`src/rtl/mem_arb_pkg.sv`:
```
// rtl/mem_arb_pkg.sv - shared types and defaults for the IF/LS memory port arbiter
package mem_arb_pkg;
    localparam int ADDR_W_DFLT = 32;
    localparam int DATA_W_DFLT = 32;
    localparam int BE_W        = DATA_W_DFLT / 8;

    typedef enum logic {
        OWN_IF,
        OWN_LS
    } owner_e;

    typedef enum logic [1:0] {
        IDLE,
        ISSUE,
        WAIT
    } state_e;
endpackage

```
`src/rtl/arb_starve_select.sv`:
```
// rtl/arb_starve_select.sv - LS-priority winner selection with a bounded fetch-starvation counter
module arb_starve_select #(
    parameter int STARVE_MAX = 4
) (
    input  logic clk,
    input  logic reset,
    input  logic if_valid,
    input  logic ls_valid,
    input  logic grant_fire,
    output logic grant_ls,
    output logic grant_if
);
    localparam int CW = $clog2(STARVE_MAX + 1);

    logic [CW-1:0] starve_cnt;
    logic          starved;

    assign starved  = (starve_cnt == CW'(STARVE_MAX));
    assign grant_ls = ls_valid && !(if_valid && starved);
    assign grant_if = if_valid && !grant_ls;

    // Counts LS grants that bypassed a waiting fetch; any other grant clears it.
    always_ff @(posedge clk or negedge reset) begin
        if (!reset) begin
            starve_cnt <= '0;
        end else if (grant_fire) begin
            if (grant_ls && if_valid) begin
                starve_cnt <= starved ? starve_cnt : starve_cnt + 1'b1;
            end else begin
                starve_cnt <= '0;
            end
        end
    end
endmodule

```
`src/rtl/mem_port_arbiter.sv`:
```
// rtl/mem_port_arbiter.sv - single-outstanding arbiter sharing one memory port between fetch and load/store
module mem_port_arbiter
    import mem_arb_pkg::*;
#(
    parameter int ADDR_W     = ADDR_W_DFLT,
    parameter int DATA_W     = DATA_W_DFLT,
    parameter int STARVE_MAX = 4
) (
    input  logic                clk,
    input  logic                reset,
    input  logic                if_req_valid,
    input  logic [ADDR_W-1:0]   if_req_addr,
    output logic                if_req_ready,
    output logic                if_rsp_valid,
    output logic [DATA_W-1:0]   if_rsp_data,
    input  logic                ls_req_valid,
    input  logic                ls_req_we,
    input  logic [DATA_W/8-1:0] ls_req_be,
    input  logic [ADDR_W-1:0]   ls_req_addr,
    input  logic [DATA_W-1:0]   ls_req_wdata,
    output logic                ls_req_ready,
    output logic                ls_rsp_valid,
    output logic [DATA_W-1:0]   ls_rsp_data,
    output logic                mem_req_valid,
    output logic                mem_req_we,
    output logic [DATA_W/8-1:0] mem_req_be,
    output logic [ADDR_W-1:0]   mem_req_addr,
    output logic [DATA_W-1:0]   mem_req_wdata,
    input  logic                mem_req_ready,
    input  logic                mem_rsp_valid,
    input  logic [DATA_W-1:0]   mem_rsp_data,
    output logic                busy,
    output logic                protocol_err
);
    state_e state, state_nxt;
    owner_e owner;
    logic   grant_ls, grant_if, accept;

    assign accept = (state == IDLE) && (grant_ls || grant_if);

    arb_starve_select #(.STARVE_MAX(STARVE_MAX)) u_select (
        .clk        (clk),
        .reset      (reset),
        .if_valid   (if_req_valid),
        .ls_valid   (ls_req_valid),
        .grant_fire (accept),
        .grant_ls   (grant_ls),
        .grant_if   (grant_if)
    );

    always_ff @(posedge clk or negedge reset) begin
        if (!reset) begin
            state <= IDLE;
        end else begin
            state <= state_nxt;
        end
    end

    always_comb begin
        state_nxt = state;
        case (state)
            IDLE:    if (accept)        state_nxt = ISSUE;
            ISSUE:   if (mem_req_ready) state_nxt = WAIT;
            WAIT:    if (mem_rsp_valid) state_nxt = IDLE;
            default:                    state_nxt = IDLE;
        endcase
    end

    // Readies are gated by reset so nothing is offered while reset is held.
    always_comb begin
        if_req_ready  = reset && (state == IDLE) && grant_if;
        ls_req_ready  = reset && (state == IDLE) && grant_ls;
        mem_req_valid = (state == ISSUE);
        if_rsp_valid  = (state == WAIT) && mem_rsp_valid && (owner == OWN_IF);
        ls_rsp_valid  = (state == WAIT) && mem_rsp_valid && (owner == OWN_LS);
        if_rsp_data   = mem_rsp_data;
        ls_rsp_data   = mem_rsp_data;
        busy          = (state != IDLE);
    end

    always_ff @(posedge clk or negedge reset) begin
        if (!reset) begin
            owner         <= OWN_IF;
            mem_req_we    <= 1'b0;
            mem_req_be    <= '0;
            mem_req_addr  <= '0;
            mem_req_wdata <= '0;
        end else if (accept) begin
            if (grant_ls) begin
                owner         <= OWN_LS;
                mem_req_we    <= ls_req_we;
                mem_req_be    <= ls_req_be;
                mem_req_addr  <= ls_req_addr;
                mem_req_wdata <= ls_req_wdata;
            end else begin
                owner         <= OWN_IF;
                mem_req_we    <= 1'b0;
                mem_req_be    <= '1;
                mem_req_addr  <= if_req_addr;
                mem_req_wdata <= '0;
            end
        end
    end

    always_ff @(posedge clk or negedge reset) begin
        if (!reset) begin
            protocol_err <= 1'b0;
        end else if (mem_rsp_valid && (state != WAIT)) begin
            protocol_err <= 1'b1;
        end
    end
endmodule

```
`config.mk`:
```
export PLATFORM = ihp-sg13g2
export DESIGN_NAME = mem_port_arbiter
export DESIGN_NICKNAME = d
export VERILOG_FILES = /design/src/rtl/mem_arb_pkg.sv /design/src/rtl/arb_starve_select.sv /design/src/rtl/mem_port_arbiter.sv
export SDC_FILE = /design/constraint.sdc
export NUM_CORES = 1
export LEC_CHECK = 0
export CELL_PAD_IN_SITES_DETAIL_PLACEMENT = 1
export CELL_PAD_IN_SITES_GLOBAL_PLACEMENT = 2
export CORE_MARGIN = 20
export CORE_UTILIZATION = 36
export DETAILED_ROUTE_END_ITERATION = 8
export DONT_BUFFER_PORTS = 1
export GPL_TIMING_DRIVEN = 0
export PLACE_DENSITY_LB_ADDON = 0.1
export SYNTH_ARGS = -nofsm -noshare
export SYNTH_HDL_FRONTEND = slang
export SYNTH_SLANG_ARGS = --single-unit
```
`constraint.sdc`:
```
create_clock -name clk -period 1.18 [get_ports clk]
set_input_delay 0.236 -clock clk [delete_from_list [all_inputs] [get_ports clk]]
set_output_delay 0.236 -clock clk [all_outputs]
set_load 0.02 [all_outputs]
```
`ihp-sg13g2_excerpts/config.mk`:
```
# Some lines of ihp-sg13g2/config.mk
# The design's config.mk overrides what is set with ?=.
export DONT_USE_CELLS += \
sg13g2_lgcp_1 \
sg13g2_sighold \
sg13g2_slgcp_1 \
sg13g2_dfrbp_2
export IO_PLACER_V ?= Metal2
export IO_PLACER_H ?= Metal3
export CORE_MARGIN ?= 17.5
export PLACE_DENSITY ?= 0.65
export MIN_ROUTING_LAYER    ?= Metal2
export MAX_ROUTING_LAYER    ?= Metal5
```
`ihp-sg13g2_excerpts/tech.lef`:
```
# Some lines of ihp-sg13g2/lef/sg13g2_tech.lef
LAYER Metal1
  TYPE ROUTING ;
  DIRECTION HORIZONTAL ;
  PITCH 0.42 ;
  WIDTH 0.16 ;
END Metal1
LAYER Metal2
  TYPE ROUTING ;
  DIRECTION VERTICAL ;
  PITCH 0.48 ;
  WIDTH 0.20 ;
END Metal2
LAYER Metal3
  TYPE ROUTING ;
  DIRECTION HORIZONTAL ;
  PITCH 0.42 ;
  WIDTH 0.20 ;
END Metal3
LAYER Metal4
  TYPE ROUTING ;
  DIRECTION VERTICAL ;
  PITCH 0.48 ;
  WIDTH 0.20 ;
END Metal4
LAYER Metal5
  TYPE ROUTING ;
  DIRECTION HORIZONTAL ;
  PITCH 0.42 ;
  WIDTH 0.20 ;
END Metal5
# Some lines of ihp-sg13g2/lef/sg13g2_stdcell.lef
SITE CoreSite
  CLASS CORE ;
  SIZE 0.48 BY 3.78 ;
END CoreSite
```
`ihp-sg13g2_excerpts/setRC.tcl`:
```
# Some lines of ihp-sg13g2/setRC.tcl
# kohm/um and pF/um, for estimates until the routed wires are extracted.
set_layer_rc -layer Metal2 -resistance 2.53519E-03 -capacitance 1.69121E-04
set_layer_rc -layer Metal3 -resistance 1.54329E-03 -capacitance 1.82832E-04
set_layer_rc -layer Metal4 -resistance 6.31424E-04 -capacitance 1.66454E-04
set_layer_rc -layer Metal5 -resistance 6.84051E-04 -capacitance 8.57431E-05
set_wire_rc -signal -resistance 2.07259E-03 -capacitance 1.73072E-04
set_wire_rc -clock -resistance 2.48603E-03 -capacitance 1.44812E-04
```
`ihp-sg13g2_excerpts/cells.lib`:
```
/* Parts of the Liberty data used for synthesis and timing (excerpt, values as in the source).
   Cells: for some kinds of gate, the type with the most total area after synthesis of run 1. It
   also covers part of the worst setup path after layout of run 1. Delay tables are given for some
   arcs of that path, cut to the rows and columns near its slews and loads. Further tables are
   examples, with their first few index points only. Everything else is left out. */
/* ihp-sg13g2/lib/sg13g2_stdcell_typ_1p20V_25C.lib */
library (sg13g2_stdcell_typ_1p20V_25C) {
  delay_model : table_lookup;
  capacitive_load_unit (1,pf);
  leakage_power_unit : "1pW";
  time_unit : "1ns";
  voltage_unit : "1V";
  nom_temperature : 25;
  nom_voltage : 1.2;
  operating_conditions (sg13g2_stdcell_typ_1p20V_25C) {
    process : 1;
    temperature : 25;
    voltage : 1.2;
  }
  power_lut_template (POWER_7x7ds1) {
    variable_1 : input_transition_time;
    variable_2 : total_output_net_capacitance;
  }
  lu_table_template (TIMING_DELAY_7x7ds1) {
    variable_1 : input_net_transition;
    variable_2 : total_output_net_capacitance;
  }
  power_lut_template (passive_POWER_7x1ds1) {
    variable_1 : input_transition_time;
  }
  cell (sg13g2_and4_2) {
    area : 16.3296;
    pin (X) {
      direction : "output";
      function : "(A*B*C*D)";
      max_capacitance : 0.6;
      timing () {
        related_pin : "A";
        timing_sense : positive_unate;
        timing_type : combinational;
        cell_rise (TIMING_DELAY_7x7ds1) {
          index_1 ("0.0186, 0.0966, 0.174");
          index_2 ("0.001, 0.0468, 0.078");
          values ( \
            "0.14227, 0.241777, 0.28901", \
            "0.174226, 0.273951, 0.321487", \
            "0.202519, 0.303009, 0.350588" \
          );
        }
      }
    }
    pin (A) {
      direction : "input";
      capacitance : 0.00237367;
    }
    pin (B) {
      direction : "input";
      capacitance : 0.00249258;
    }
    pin (C) {
      direction : "input";
      capacitance : 0.00249039;
    }
    pin (D) {
      direction : "input";
      capacitance : 0.0024971;
    }
  }
  cell (sg13g2_buf_1) {
    area : 7.2576;
    cell_leakage_power : 110.317;
    pin (X) {
      direction : "output";
      function : "A";
      max_capacitance : 0.3;
    }
    pin (A) {
      direction : "input";
      capacitance : 0.00226339;
    }
  }
  cell (sg13g2_buf_8) {
    area : 23.5872;
    pin (X) {
      direction : "output";
      function : "A";
      max_capacitance : 2.4;
      timing () {
        related_pin : "A";
        timing_sense : positive_unate;
        timing_type : combinational;
        cell_rise (TIMING_DELAY_7x7ds1) {
          index_1 ("0.0186, 0.0966, 0.174");
          index_2 ("0.001, 0.1872, 0.312");
          values ( \
            "0.0558704, 0.128711, 0.172578", \
            "0.0936785, 0.167695, 0.211413", \
            "0.118276, 0.194256, 0.23788" \
          );
        }
      }
    }
    pin (A) {
      direction : "input";
      capacitance : 0.00856578;
    }
  }
  cell (sg13g2_dfrbpq_1) {
    area : 48.9888;
    cell_leakage_power : 510.516;
    pin (Q) {
      direction : "output";
      function : "IQ";
      max_capacitance : 0.3;
    }
    pin (CLK) {
      direction : "input";
      capacitance : 0.00276968;
      internal_power () {
        rise_power (passive_POWER_7x1ds1) {
          index_1 ("0.0186, 0.0966, 0.174");
          values ( \
            "0.0110468, 0.0106605, 0.0106869" \
          );
        }
      }
    }
    pin (D) {
      direction : "input";
      capacitance : 0.00141962;
    }
    pin (RESET_B) {
      direction : "input";
      capacitance : 0.00508666;
    }
    ff (IQ,IQN) {
      clear : "RESET_B'";
      clocked_on : "CLK";
      next_state : "D";
    }
  }
  cell (sg13g2_mux2_1) {
    area : 18.144;
    cell_leakage_power : 246.339;
    pin (X) {
      direction : "output";
      function : "(!S*A0)+(S*A1)";
      max_capacitance : 0.3;
      internal_power () {
        related_pin : "S";
        rise_power (POWER_7x7ds1) {
          index_1 ("0.0186, 0.0966");
          index_2 ("0.001, 0.0234");
          values ( \
            "0.00907677, 0.00945737", \
            "0.00898543, 0.00934673" \
          );
        }
      }
    }
    pin (A0) {
      direction : "input";
      capacitance : 0.00278055;
    }
    pin (A1) {
      direction : "input";
      capacitance : 0.00288461;
    }
    pin (S) {
      direction : "input";
      capacitance : 0.00505031;
    }
  }
  cell (sg13g2_nand2b_1) {
    area : 9.072;
    pin (Y) {
      direction : "output";
      function : "!(!A_N*B)";
      max_capacitance : 0.3;
      timing () {
        related_pin : "A_N";
        timing_sense : positive_unate;
        timing_type : combinational;
        cell_fall (TIMING_DELAY_7x7ds1) {
          index_1 ("0.0186, 0.0966");
          index_2 ("0.001, 0.0234");
          values ( \
            "0.0626503, 0.158686", \
            "0.0948581, 0.191487" \
          );
        }
      }
    }
    pin (A_N) {
      direction : "input";
      capacitance : 0.00224218;
    }
    pin (B) {
      direction : "input";
      capacitance : 0.00302537;
    }
  }
  cell (sg13g2_o21ai_1) {
    area : 9.072;
    cell_leakage_power : 126.64;
    pin (Y) {
      direction : "output";
      function : "!((A1+A2)*B1)";
      max_capacitance : 0.3;
      timing () {
        related_pin : "A1";
        timing_sense : negative_unate;
        timing_type : combinational;
        cell_rise (TIMING_DELAY_7x7ds1) {
          index_1 ("0.0186, 0.0966, 0.174");
          index_2 ("0.001, 0.0234, 0.039");
          values ( \
            "0.0668415, 0.223627, 0.330984", \
            "0.0953483, 0.256032, 0.363672", \
            "0.113884, 0.283765, 0.391799" \
          );
        }
      }
    }
    pin (A1) {
      direction : "input";
      capacitance : 0.00337155;
    }
    pin (A2) {
      direction : "input";
      capacitance : 0.0033406;
    }
    pin (B1) {
      direction : "input";
      capacitance : 0.00320963;
    }
  }
}
```
Word-level counts from Yosys, hierarchy flattened
Cells that the tools add are included.

Bits in registers: 76. Input port bits: 139. Output and inout bits: 140. Logic and storage cells: 48.

$add $sub $neg: 1. Equality and inequality tests: 8. Multiplexer cells: 11. Bitwise logic cells: 1. Reductions and logical operators: 19.

Operators with widths (number): $mux W32 (2); $logic_and A1 B1 Y1 (12); $ne A2 B2 Y1 const B (4); $mux W2 (3); $mux W3 (2); $pmux W2 S3 (1); $mux W4 (1); $add A3 B1 Y3 const B (1); $eq A3 B3 Y1 const B (1); $reduce_and A3 Y1 (1); $eq A2 B1 Y1 const B (1); $eq A2 B2 Y1 const B (1); $logic_not A1 Y1 (2); $logic_not A2 Y1 (1); $mux W1 (2); $ne A2 B1 Y1 const B (1); $reduce_and A2 Y1 (1); $reduce_bool A2 Y1 (1); $logic_or A1 B1 Y1 (1); $not A1 Y1 (1).

Longest topological paths before layout
Gate-level depths: netlist of run 1.

Depth after elaboration: 10. Mapped depth: 7. Gate-level depth less buffers: 5.

Cells and area by module
Synthesis of run 1 repeated with hierarchy kept, for this count alone.

Cell total of the unflattened synthesis: 374. Area total of the unflattened synthesis: 6909.1 µm².

Modules (own cells, without submodules): mem_port_arbiter (times used 1, cells each 351, area an instance 6571.6 µm², sequential area each 3576.2 µm²); arb_starve_select (times used 1, cells each 23, area an instance 337.5 µm², sequential area each 147.0 µm²).

Worst setup path after synthesis of run 1
No wires, ideal clock.

Path type: register to output. Start: register u_select.starve_cnt[0]. End: output port ls_req_ready. Arrival: 0.865 ns. Setup slack: 0.079 ns. Stages on the path, launching flop included: 7. Path buffers: 2. Cells stage by stage: dfrbpq_1 nand2b_1 o21ai_1 buf_4 buf_8 nor2_1 and2_1.

Longest elaborated chain between the ends: 5.

Ends and longest elaborated chain: start: declaration (RTL line arb_starve_select.sv:15) `logic [CW-1:0] starve_cnt;`; start signal: assignment (RTL line arb_starve_select.sv:28) `starve_cnt <= starved ? starve_cnt : starve_cnt + 1'b1;`; $eq A3 B3 Y1 (RTL line arb_starve_select.sv:18) `assign starved = (starve_cnt == CW'(STARVE_MAX));`; $logic_and A1 B1 Y1 (RTL line arb_starve_select.sv:19) `assign grant_ls = ls_valid && !(if_valid && starved);`; $logic_not A1 Y1 (RTL line arb_starve_select.sv:19); $logic_and A1 B1 Y1 (RTL line arb_starve_select.sv:19); $logic_and A1 B1 Y1 (RTL line mem_port_arbiter.sv:72) `ls_req_ready = reset && (state == IDLE) && grant_ls;`; end: declaration (RTL line mem_port_arbiter.sv:21) `output logic ls_req_ready,`.

Every way passes these cells.

Worst setup path after layout of run 1
Start: register u_select.starve_cnt[0]. End: output port if_req_ready.

Longest elaborated chain between the ends: 7.

Ends and longest elaborated chain: $eq A3 B3 Y1 (RTL line arb_starve_select.sv:18); $logic_and A1 B1 Y1 (RTL line arb_starve_select.sv:19); $logic_not A1 Y1 (RTL line arb_starve_select.sv:19); $logic_and A1 B1 Y1 (RTL line arb_starve_select.sv:19); $logic_not A1 Y1 (RTL line arb_starve_select.sv:20) `assign grant_if = if_valid && !grant_ls;`; $logic_and A1 B1 Y1 (RTL line arb_starve_select.sv:20); $logic_and A1 B1 Y1 (RTL line mem_port_arbiter.sv:71) `if_req_ready = reset && (state == IDLE) && grant_if;`; end: declaration (RTL line mem_port_arbiter.sv:13) `output logic if_req_ready,`.

Every way passes these cells.

The excerpt's cells in the synthesized netlist of run 1
Cells by type: dfrbpq_1 (number 76, area 3723.1 µm²); mux2_1 (number 64, area 1161.2 µm²); buf_1 (number 69, area 500.8 µm²); o21ai_1 (number 39, area 353.8 µm²); buf_8 (number 7, area 165.1 µm²); nand2b_1 (number 5, area 45.4 µm²); other types (15) (number 107, area 763.7 µm²); total (number 367, area 6713.1 µm²).

Cell delays on the worst setup path of the routed design of run 1
Extracted parasitics: loads include the wires, and delays are computed at the effective capacitance, not at the whole load.

Path type: register to output. Clock arrival at the launching flip-flop: 0.3339 ns.

Arcs: dfrbpq_2 (pins CLK->Q, edge in and out rise->fall, input wire delay 0.0000 ns, input slew 0.0337 ns, load capacitance 0.0084 pF, cell delay 0.1841 ns); nand2b_1 (pins A_N->Y, edge in and out fall->fall, input wire delay 0.0001 ns, input slew 0.0270 ns, load capacitance 0.0082 pF, cell delay 0.0970 ns); o21ai_1 (pins A1->Y, edge in and out fall->rise, input wire delay 0.0001 ns, input slew 0.0599 ns, load capacitance 0.0092 pF, cell delay 0.1400 ns); buf_8 (pins A->X, edge in and out rise->rise, input wire delay 0.0000 ns, input slew 0.1257 ns, load capacitance 0.0180 pF, cell delay 0.1097 ns); buf_8 (pins A->X, edge in and out rise->rise, input wire delay 0.0003 ns, input slew 0.0273 ns, load capacitance 0.0126 pF, cell delay 0.0646 ns); and4_2 (pins A->X, edge in and out rise->rise, input wire delay 0.0001 ns, input slew 0.0202 ns, load capacitance 0.0278 pF, cell delay 0.2007 ns).

Arrival: 1.1313 ns. Data required time: 0.9440 ns. Setup slack: -0.1873 ns.

==> impl_metrics.csv, run 1 <==
group,metric,value,unit
cts,clkSinkCount,76,
sta,clock_skew,6.84,ps
finish,drive_gt1_share,11.9,%
routing,final_antenna_net_count,0,
run_status,status,"finished with violations",
sta,fin_crit_sh,116,%
floorplan,coreArea,18000,µm²
sta,setup_violations,57,
routing,wl_per_cell,39.8,µm
sta,max_slew.worst_pin.slew,312,ps
floorplan,die_y,177,µm
run,drv_cap,0,
place,dp_hpwl,14100,µm
yosys,ys_warn_count,1,
sta,period_needed,1370,ps
global_routing,antenna_found_initial,0,
routing,firstDrtPassIters,4,
yosys,ys_seq_area_share,55.5,%
global_routing,grt_pass1_vias,2853,
cts,h-tree-depth,4,
floorplan,rows,35,
sta,slew-limit-headroom,87.5,%
global_routing,grtUsageTotal,7.43,%
pwr,leakagePower,641,nW
worst_setup_path,cp_data_required_time,940,ps
worst_setup_path,reg2reg_depth,9,
global_routing,overflow,0,
sta,fin_ws,-187,ps
place,routabilityCongestion,0.589,
cts,numCtsBuffers,17,
finish,syn2layout_area_growth,21.4,%
cts,cts_root_buffer,"buf_4",
worst_setup_path,r2r-end,"mem_req_addr[31]",
worst_setup_path,reg2reg_from,"u_select.starve_cnt[0]",
place,place_area,6810,µm²
worst_setup_path,startpoint_type,"flop",
routing,routed_wl,18100,µm
routing,drt-initial-drc-count,66,
worst_setup_path,reg2reg_slack,-150,ps
finish,diodes,0,
finish,fin_nets,591,
routing,vias_per_cell,5.66,
yosys,synth_area,6710,µm²
cts,cts_tree,"built",
sta,rsz0062_at_grt,"true",
routing,drc,0,
place,portBuffers,0,
hold_path,hold_class,"input port to asynchronous set/reset pin",
run_status,violations,"max-fanout violations, negative setup slack",
sta,clock.fmax,0.731,GHz
yosys,synth_cells,367,
sta,maxSlewViolCount,0,
yosys,synth_seq_cells,76,
sta,hold_viol,0,
place,dpl_worst_slack,-279,ps
cts,clk_path_buf_depth,2,
cts,clock_latency,330,ps
routing,vias,2568,
finish,final_cell_mix,"80 x buf_1, 73 x dfrbpq_1, 64 x mux2_1",
floorplan,pin_count,279,
worst_setup_path,path_class,"flop to output port",
global_routing,grt_max_degree,79,
sta,drv_fanout,1,
worst_setup_path,critPathArrivalTime,1130,ps
yosys,ys_types,21,
pwr,ir_drop,7280,µV
pwr,cellPowerDensity,1230,nW/µm²
floorplan,die_area,31200,µm²
cts,clkTransAtPathRegs,30,ps
yosys,synth_nets,506,
finish,final_common_cell,"buf_1",
global_routing,grt_pass1_wl,24500,µm
floorplan,start_util,37.2,%
worst_setup_path,end_kind,"output port",
floorplan,die_w,177,µm
finish,finalInstanceArea,8150,µm²
floorplan,taps,0,
yosys,syn_avg_cell_area,18.3,µm²
worst_setup_path,critPathMaxFanout,3,
flip-flops by register name, indices dropped and copies added (netlist names):
| register | count |
|---|---|
| protocol_err | 1 |
| u_select.starve_cnt | 3 |
| owner | 1 |
| mem_req_addr | 32 |
| mem_req_we | 1 |
| state | 2 |
| mem_req_wdata | 32 |
| mem_req_be | 4 |
layer usage:
layer	part of all wire (%)	vias up	track usage, %	routed length (µm)
Metal4	0.44	0	0	79
Metal5	0	-	0	0
Metal1	-	1361	-	-
Metal2	55	1201	18.5	10000
Metal3	44	6	12.0	7980
timing repair:
item / in CTS / in global routing
pin swaps: 2 / 2
setup endpoints to repair: 63 / 71
setup buffers: 9 / 4
endpoints found under the hold margin: 26 / 13
hold buffers: 27 / 13
gates resized for setup: 29 / 9
power breakdown:
group | switching (mW) | internal [mW]
Sequential | 1.14 | 5.07
Combinational | 0.965 | 1.14
Clock | 0.690 | 1.03
Total | 2.80 | 7.25
worst max-delay path by stage:
stage                                       from               end  depth (start not counted)
after floorplan           u_select.starve_cnt[0]      ls_req_ready                          6
after global placement    u_select.starve_cnt[0]      ls_req_ready                          6
after detailed placement            if_req_valid  mem_req_addr[30]                          6
after CTS                 u_select.starve_cnt[1]      if_req_ready                          5
after global routing      u_select.starve_cnt[1]      if_req_ready                          5
final                     u_select.starve_cnt[0]      if_req_ready                          5
metrics by stage:
step	hold slack [ps]	util, %	setup TNS [ps]	total power [mW]	std cells
2_1_floorplan	289	-	0	7.48	367
3_3_place_gp	310	37.2	-151	8.08	367
3_5_place_dp	316	37.8	-12000	8.19	381
4_1_cts	0.125	43.4	-2560	10.1	437
5_1_grt	1.23	45.2	-11320	10.6	454
6_report	10.9	45.2	-4840	10.0	454
critical path, cell delays in order (launching register included):
cell	delay, ps
dfrbpq_2	180
nand2b_1	100
o21ai_1	140
buf_8	110
buf_8	60
and4_2	200
final cells by class:
class | count | area, µm²
flip-flops and latches | 76 | 3730
plain buffers | 80 | 719
fillers | 1190 | 9890
clock buffers | 17 | 392
multi-input cells | 167 | 2070
repair buffers | 66 | 973
inverters | 44 | 241
clock inverters | 4 | 21.8
cell usage after synthesis:
| library cell | n | area, µm² |
|---|---|---|
| inv_1 | 44 | 240 |
| buf_1 | 69 | 501 |
| o21ai_1 | 39 | 354 |
| and2_1 | 1 | 9.07 |
| nand2_1 | 39 | 283 |
| nand2b_1 | 5 | 45.4 |
| dfrbpq_1 | 76 | 3720 |
| nor3_1 | 2 | 18.1 |
| nand3_1 | 1 | 9.07 |
| nor2_1 | 3 | 21.8 |
| buf_8 | 7 | 165 |
| nor2b_1 | 2 | 18.1 |
| a21o_1 | 2 | 25.4 |
| a22oi_1 | 4 | 43.4 |
| and4_1 | 1 | 14.5 |
| buf_4 | 1 | 14.5 |
| nand4_1 | 2 | 21.8 |
| buf_2 | 3 | 27.2 |
| a21oi_1 | 1 | 9.07 |
| or2_1 | 1 | 9.07 |
| mux2_1 | 64 | 1160 |
cells by family after synthesis:
kind of cell | share of synthesized area [%]
AO/OA/AOI/OAI | 6.43
buffers and inverters | 14.1
flip-flops | 55.5
multiplexers | 17.3
AND/OR/NAND/NOR | 6.70
(Power assumes the default switching activity.)
==> inputs of run 2 (changes only) <==
--- a/config.mk
+++ b/config.mk
@@ -9,6 +9,7 @@
 export CELL_PAD_IN_SITES_GLOBAL_PLACEMENT = 2
 export CORE_MARGIN = 20
 export CORE_UTILIZATION = 36
+export CTS_BUF_LIST = sg13g2_buf_16
 export DETAILED_ROUTE_END_ITERATION = 8
 export DONT_BUFFER_PORTS = 1
 export GPL_TIMING_DRIVEN = 0
==> run 2 against run 1 <==
  * Core utilization decreased by 1.4 points
  * Wire length down 3.7%
  * Final cell count is 6.6% lower
  * Sequential power about the same
  * Global-route usage fell by 0.057 points
  * Flip-flop and latch count unchanged
  * Total power rose by 12%
  * Clock skew fell by 2.2 ps
  * The run still ends with max-fanout violations, negative setup slack unresolved
==> impl_metrics.csv, run 2 (synthesis gave the netlist of run 1 again) <==
group,metric,value,unit
worst_setup_path,cp_data_required_time,940,ps
sta,rsz0062_at_grt,"true",
cts,clkSinkCount,76,
worst_setup_path,crit_path_max_incr_delay,200,ps
routing,routed_wl,17400,µm
worst_setup_path,startpoint_type,"flop",
floorplan,die_area,31200,µm²
floorplan,pin_count,279,
sta,maxSlewViolCount,0,
global_routing,grt_pass1_vias,2786,
finish,diodes,0,
worst_setup_path,r2r-end,"mem_req_addr[28]",
worst_setup_path,end_kind,"output port",
worst_setup_path,reg2reg_slack,-50,ps
sta,timing.hold.ws,107,ps
place,dp.cells,381,
pwr,cellPowerDensity,1420,nW/µm²
finish,fillers,1206,
finish,drive_gt1_share,12.7,%
floorplan,die_w,177,µm
cts,h-tree-depth,4,
hold_path,hold_class,"input port to flop",
floorplan,coreArea,18000,µm²
pwr,intPower,8.26,mW
pwr,comb_power_share,18.3,%
worst_setup_path,critPathTopFamily,"simple AND/OR/NAND/NOR gates",
pwr,leakagePower,655,nW
finish,instances_no_fill,424,
hold_path,min_to,"state[1]",
routing,wl_per_cell,41.1,µm
hold_path,min_delay_path_depth,1,
global_routing,grtUsageTotal,7.38,%
finish,fin_nets,561,
sta,clock.fmax,0.808,GHz
sta,period_needed,1240,ps
worst_setup_path,crit_start,"u_select.starve_cnt[1]",
pwr,switching_share,26.4,%
floorplan,taps,0,
place,portBuffers,0,
worst_setup_path,critPathArrivalTime,1000,ps
floorplan,rows,35,
routing,vias_per_cell,5.77,
routing,metal4RoutedLength,22,µm
routing,firstDrtPassIters,4,
finish,final_common_cell,"buf_1",
finish,syn2layout_area_growth,17.6,%
global_routing,antenna_found_initial,0,
sta,setup_violations,12,
cts,cts_root_buffer,"buf_16",
worst_setup_path,cp.depth,5,
run,drv_cap,0,
sta,finalSetupTns,-390,ps
global_routing,grt_max_degree,79,
floorplan,start_util,37.2,%
sta,drv_fanout,1,
cts,clkTransAtPathRegs,20,ps
worst_setup_path,worst-path-buf-inv,2,
finish,final_cell_mix,"89 x buf_1, 73 x dfrbpq_1, 64 x mux2_1",
pwr,p_sw,2.97,mW
sta,fin_ws,-58.4,ps
finish,reg_top3,"mem_req_addr x32, mem_req_wdata x32, mem_req_be x4",
sta,clock_skew,4.67,ps
worst_setup_path,reg2reg_depth,7,
cts,cts_tree,"built",
pwr,seqPwrFrac,55.4,%
worst_setup_path,cp_cell_sequence,"nand2b_1 -> o21ai_1 -> buf_8 -> buf_8 -> and4_2",
global_routing,grt_pass1_wl,24100,µm
routing,drc,0,
finish,fin_util,43.8,%
routing,wl_metal2,9510,µm
sta,slew-limit-headroom,87.6,%
hold_path,min_from,"mem_rsp_valid",
run_status,status,"finished with violations",
global_routing,overflow,0,
pwr,pwr-share-clk,26.3,%
worst_setup_path,reg2reg_from,"u_select.starve_cnt[1]",
floorplan,die_y,177,µm
cts,clk_path_buf_depth,2,
sta,hold_viol,0,
worst_setup_path,path_class,"flop to output port",
run_status,violations,"max-fanout violations, negative setup slack",
worst_setup_path,slowest_stage,"and4_2",
sta,fin_crit_sh,105,%
routing,final_antenna_net_count,0,
routing,wl_metal3,7880,µm
pwr,ir_drop,21500,µV
worst_setup_path,crit_top_cell,"buf_8",
routing,vias,2445,
sta,max_slew.worst_pin.slew,311,ps
place,routabilityCongestion,0.589,
cts,numCtsBuffers,17,
routing,drt-initial-drc-count,57,
worst_setup_path,critPathMaxFanout,4,
cts,clock_latency,210,ps
place,dp_hpwl,14100,µm
## run 2: cell count changes in the layout (fill, tap and decap cells not counted)
cell	change
buf_8	-14
nand2b_2	-1
buf_2	+2
nand2b_1	+1
dlygate4sd3_1	-40
buf_16	+15
buf_1	+9
buf_4	-2
## run 2: power groups by stage
stage	logic [mW]	registers, mW	clock network (mW)
after floorplan	1.49	5.99	0
after global placement	1.78	6.30	0
after detailed placement	1.90	6.29	0
after CTS	2.02	6.27	3.01
after global routing	2.30	6.35	3.10
final	2.05	6.22	2.95
## run 2: repair_timing
item                                   CTS  global route
resized for setup                       21            15
setup endpoints to repair               61            58
pin swaps                                2             1
hold buffers                             0             0
setup buffers                           19             5
endpoints found under the hold margin    0             0
## run 2: how the worst max path moves through the flow
| stage | to |
|---|---|
| 4_1_cts | if_req_ready |
| 2_1_floorplan | ls_req_ready |
| 5_1_grt | if_req_ready |
| 6_report | if_req_ready |
| 3_3_place_gp | ls_req_ready |
| 3_5_place_dp | mem_req_addr[30] |
## run 2: metal layers
layer   global-route usage [%]  vias up  part of all wire, %
Metal5                       0        -                    0
Metal4                       0        0                 0.13
Metal3                    11.8        6                   45
Metal2                    18.5     1136                   55
Metal1                       -     1303                    -
## run 2: through the flow
step	total power, mW	worst slack [ps]	instance area [µm²]
detailed placement	8.19	-279	6810
finish	11.2	-58.4	7890
floorplan	7.48	78.7	6710
CTS	11.3	-88.8	7800
global route	11.8	-130	7890
global placement	8.08	-138	6710
## run 2: final cells by class
| cell class | instances | area, µm² | area share, % |
|---|---|---|---|
| multi-input combinational | 167 | 2070 | 26.2 |
| clock inverter | 4 | 21.8 | 0.276 |
| timing repair buffer | 36 | 345 | 4.37 |
| inverter | 44 | 241 | 3.06 |
| sequential | 76 | 3730 | 47.2 |
| buffer | 80 | 719 | 9.10 |
| clock buffer | 17 | 771 | 9.77 |
==> inputs of run 3 (changes only) <==
--- a/config.mk
+++ b/config.mk
@@ -8,7 +8,7 @@
 export CELL_PAD_IN_SITES_DETAIL_PLACEMENT = 1
 export CELL_PAD_IN_SITES_GLOBAL_PLACEMENT = 2
 export CORE_MARGIN = 20
-export CORE_UTILIZATION = 36
+export CORE_UTILIZATION = 25
 export CTS_BUF_LIST = sg13g2_buf_16
 export DETAILED_ROUTE_END_ITERATION = 8
 export DONT_BUFFER_PORTS = 1
==> run 3 against run 2 <==
  * Register-to-register slack worse by 110 ps
  * Critical path type is now flop to flop
  * Clock skew up 3.5 ps
  * Maximum frequency down 7.8%
  * Combinational power up 3%
  * Critical endpoint is now mem_req_addr[4]
  * Largest power group unchanged
  * Final cell count down 0.71%
  * Global-route usage down 1.3 points
  * Via count down 0.12%
  * Wire length up 10%
  * The flow still finishes with violations (max-fanout violations, negative setup slack)
  * First-iteration DRC count down 5.3%
==> impl_metrics.csv, run 3 (synthesis gave the netlist of run 1 again) <==
group,metric,value,unit
global_routing,antenna_found_initial,0,
worst_setup_path,worst-path-buf-inv,6,
hold_path,hold_class,"input port to flop",
pwr,cellPowerDensity,1410,nW/µm²
worst_setup_path,cp_cell_sequence,"nand2b_2 -> o21ai_1 -> buf_8 -> buf_1 -> buf_8 -> buf_8 -> buf_8 -> buf_8 -> mux2_1 -> mux2_1",
sta,max_slew.worst_pin.slew,361,ps
routing,vias,2442,
pwr,leakagePower,1160,nW
floorplan,taps,0,
floorplan,die_y,204,µm
global_routing,busiest_layer,"Metal2",
pwr,ir_drop,12000,µV
place,portBuffers,0,
routing,routed_wl,19200,µm
run_status,status,"finished with violations",
routing,wl_metal2,9710,µm
worst_setup_path,path_class,"flop to flop",
worst_setup_path,startpoint_type,"flop",
sta,hold_viol,0,
global_routing,grtUsageTotal,6.04,%
run_status,violations,"max-fanout violations, negative setup slack",
finish,reg_top3,"mem_req_addr x32, mem_req_wdata x32, mem_req_be x4",
sta,drv_fanout,1,
finish,diodes,0,
sta,finalSetupTns,-3360,ps
global_routing,grt_pass1_wl,26100,µm
finish,fin_util,30.8,%
floorplan,die_w,204,µm
routing,drc,0,
cts,h-tree-depth,4,
finish,fillers,1786,
cts,clk_path_buf_depth,2,
finish,drive_gt1_share,12.8,%
run,drv_cap,0,
floorplan,pin_count,279,
global_routing,use_metal3,10.7,%
sta,fin_ws,-164,ps
sta,clock_skew,8.15,ps
global_routing,grt_max_degree,79,
sta,setup_violations,53,
sta,rsz0062_at_grt,"true",
worst_setup_path,cp_data_required_time,1280,ps
floorplan,coreArea,26000,µm²
worst_setup_path,slowest_stage,"dfrbpq_2",
finish,syn2layout_area_growth,19.2,%
sta,period_needed,1340,ps
place,place_area,6810,µm²
place,routabilityCongestion,0.677,
cts,numCtsBuffers,17,
global_routing,grt_pass1_vias,2823,
sta,maxSlewViolCount,0,
cts,cts_root_buffer,"buf_16",
finish,final_common_cell,"buf_1",
worst_setup_path,critPathMaxFanout,8,
cts,cts_tree,"built",
sta,slew-limit-headroom,85.6,%
place,dp_hpwl,15500,µm
finish,fin_nets,558,
worst_setup_path,crit_top_cell,"buf_8",
global_routing,metal4_usage,0,%
worst_setup_path,crit_path_max_incr_delay,180,ps
cts,clock_latency,220,ps
worst_setup_path,critPathTopFamily,"buffers and inverters",
global_routing,overflow,0,
routing,final_antenna_net_count,0,
routing,wl_per_cell,45.6,µm
cts,clkTransAtPathRegs,20,ps
cts,clkSinkCount,76,
floorplan,rows,42,
global_routing,metal2_usage,13.8,%
sta,fin_crit_sh,114,%
worst_setup_path,end_kind,"flop",
finish,final_cell_mix,"85 x buf_1, 73 x dfrbpq_1, 64 x mux2_1",
floorplan,start_util,25.8,%
floorplan,die_area,41600,µm²
routing,wl_metal3,9430,µm
routing,drt-initial-drc-count,54,
sta,clock.fmax,0.744,GHz
routing,firstDrtPassIters,4,
routing,vias_per_cell,5.80,
worst_setup_path,critPathArrivalTime,1440,ps
finish,finalInstanceArea,8010,µm²
routing,metal4RoutedLength,39,µm
==> run 3: cell count changes in the layout (fill, tap and decap cells not counted), sizes merged <==
cell,change
buf,-3
==> run 3: metal layers <==
metal	up-vias	share of wire [%]
Metal5	-	0
Metal4	0	0.20
Metal3	4	49
Metal2	1144	51
Metal1	1294	-
==> run 3: layout make-up <==
type	count	area (µm²)	share of cell area [%]
Clock inverter	4	21.8	0.272
Clock buffer	17	771	9.63
Timing Repair Buffer	33	445	5.55
Inverter	44	241	3.01
Multi-Input combinational cell	167	2060	25.7
Buffer	80	738	9.22
Sequential cell	76	3730	46.6
==> run 3: timing repair <==
action,CTS,global route
pin swaps,4,2
cloned,0,0
gates resized for setup,35,15
hold buffers,0,0
setup buffers,10,9
setup endpoints to repair,55,73
==> run 3: stage by stage <==
step | hold WS [ps] | instances | power (mW) | worst slack, ps
after floorplan | 289 | 367 | 7.48 | 78.7
after global placement | 315 | 367 | 8.16 | -192
after detailed placement | 318 | 380 | 8.26 | -322
after CTS | 83.7 | 411 | 11.4 | -188
after global routing | 82.8 | 421 | 11.9 | -263
final | 104 | 421 | 11.3 | -164
==> run 3: path summary, 6_finish.rpt <==
kind / start / to / slack (ps) / depth (start not counted)
max: u_select.starve_cnt[1] / mem_req_addr[4] / -160 / 10
min: mem_rsp_valid / state[1] / 100 / 1
max reg2reg: u_select.starve_cnt[1] / mem_req_addr[4] / -160 / 10
min reg2reg: owner / owner / 320 / 1
max in group asynchronous: reset / mem_req_addr[6] / 990 / 0
min in group asynchronous: reset / mem_req_wdata[7] / 130 / 0
==> run 3: report_power, final <==
group | switching, mW | total, mW | internal (mW)
Sequential | 1.15 | 6.23 | 5.08
Combinational | 0.964 | 2.11 | 1.14
Clock | 0.878 | 2.96 | 2.08
Total | 2.99 | 11.3 | 8.31
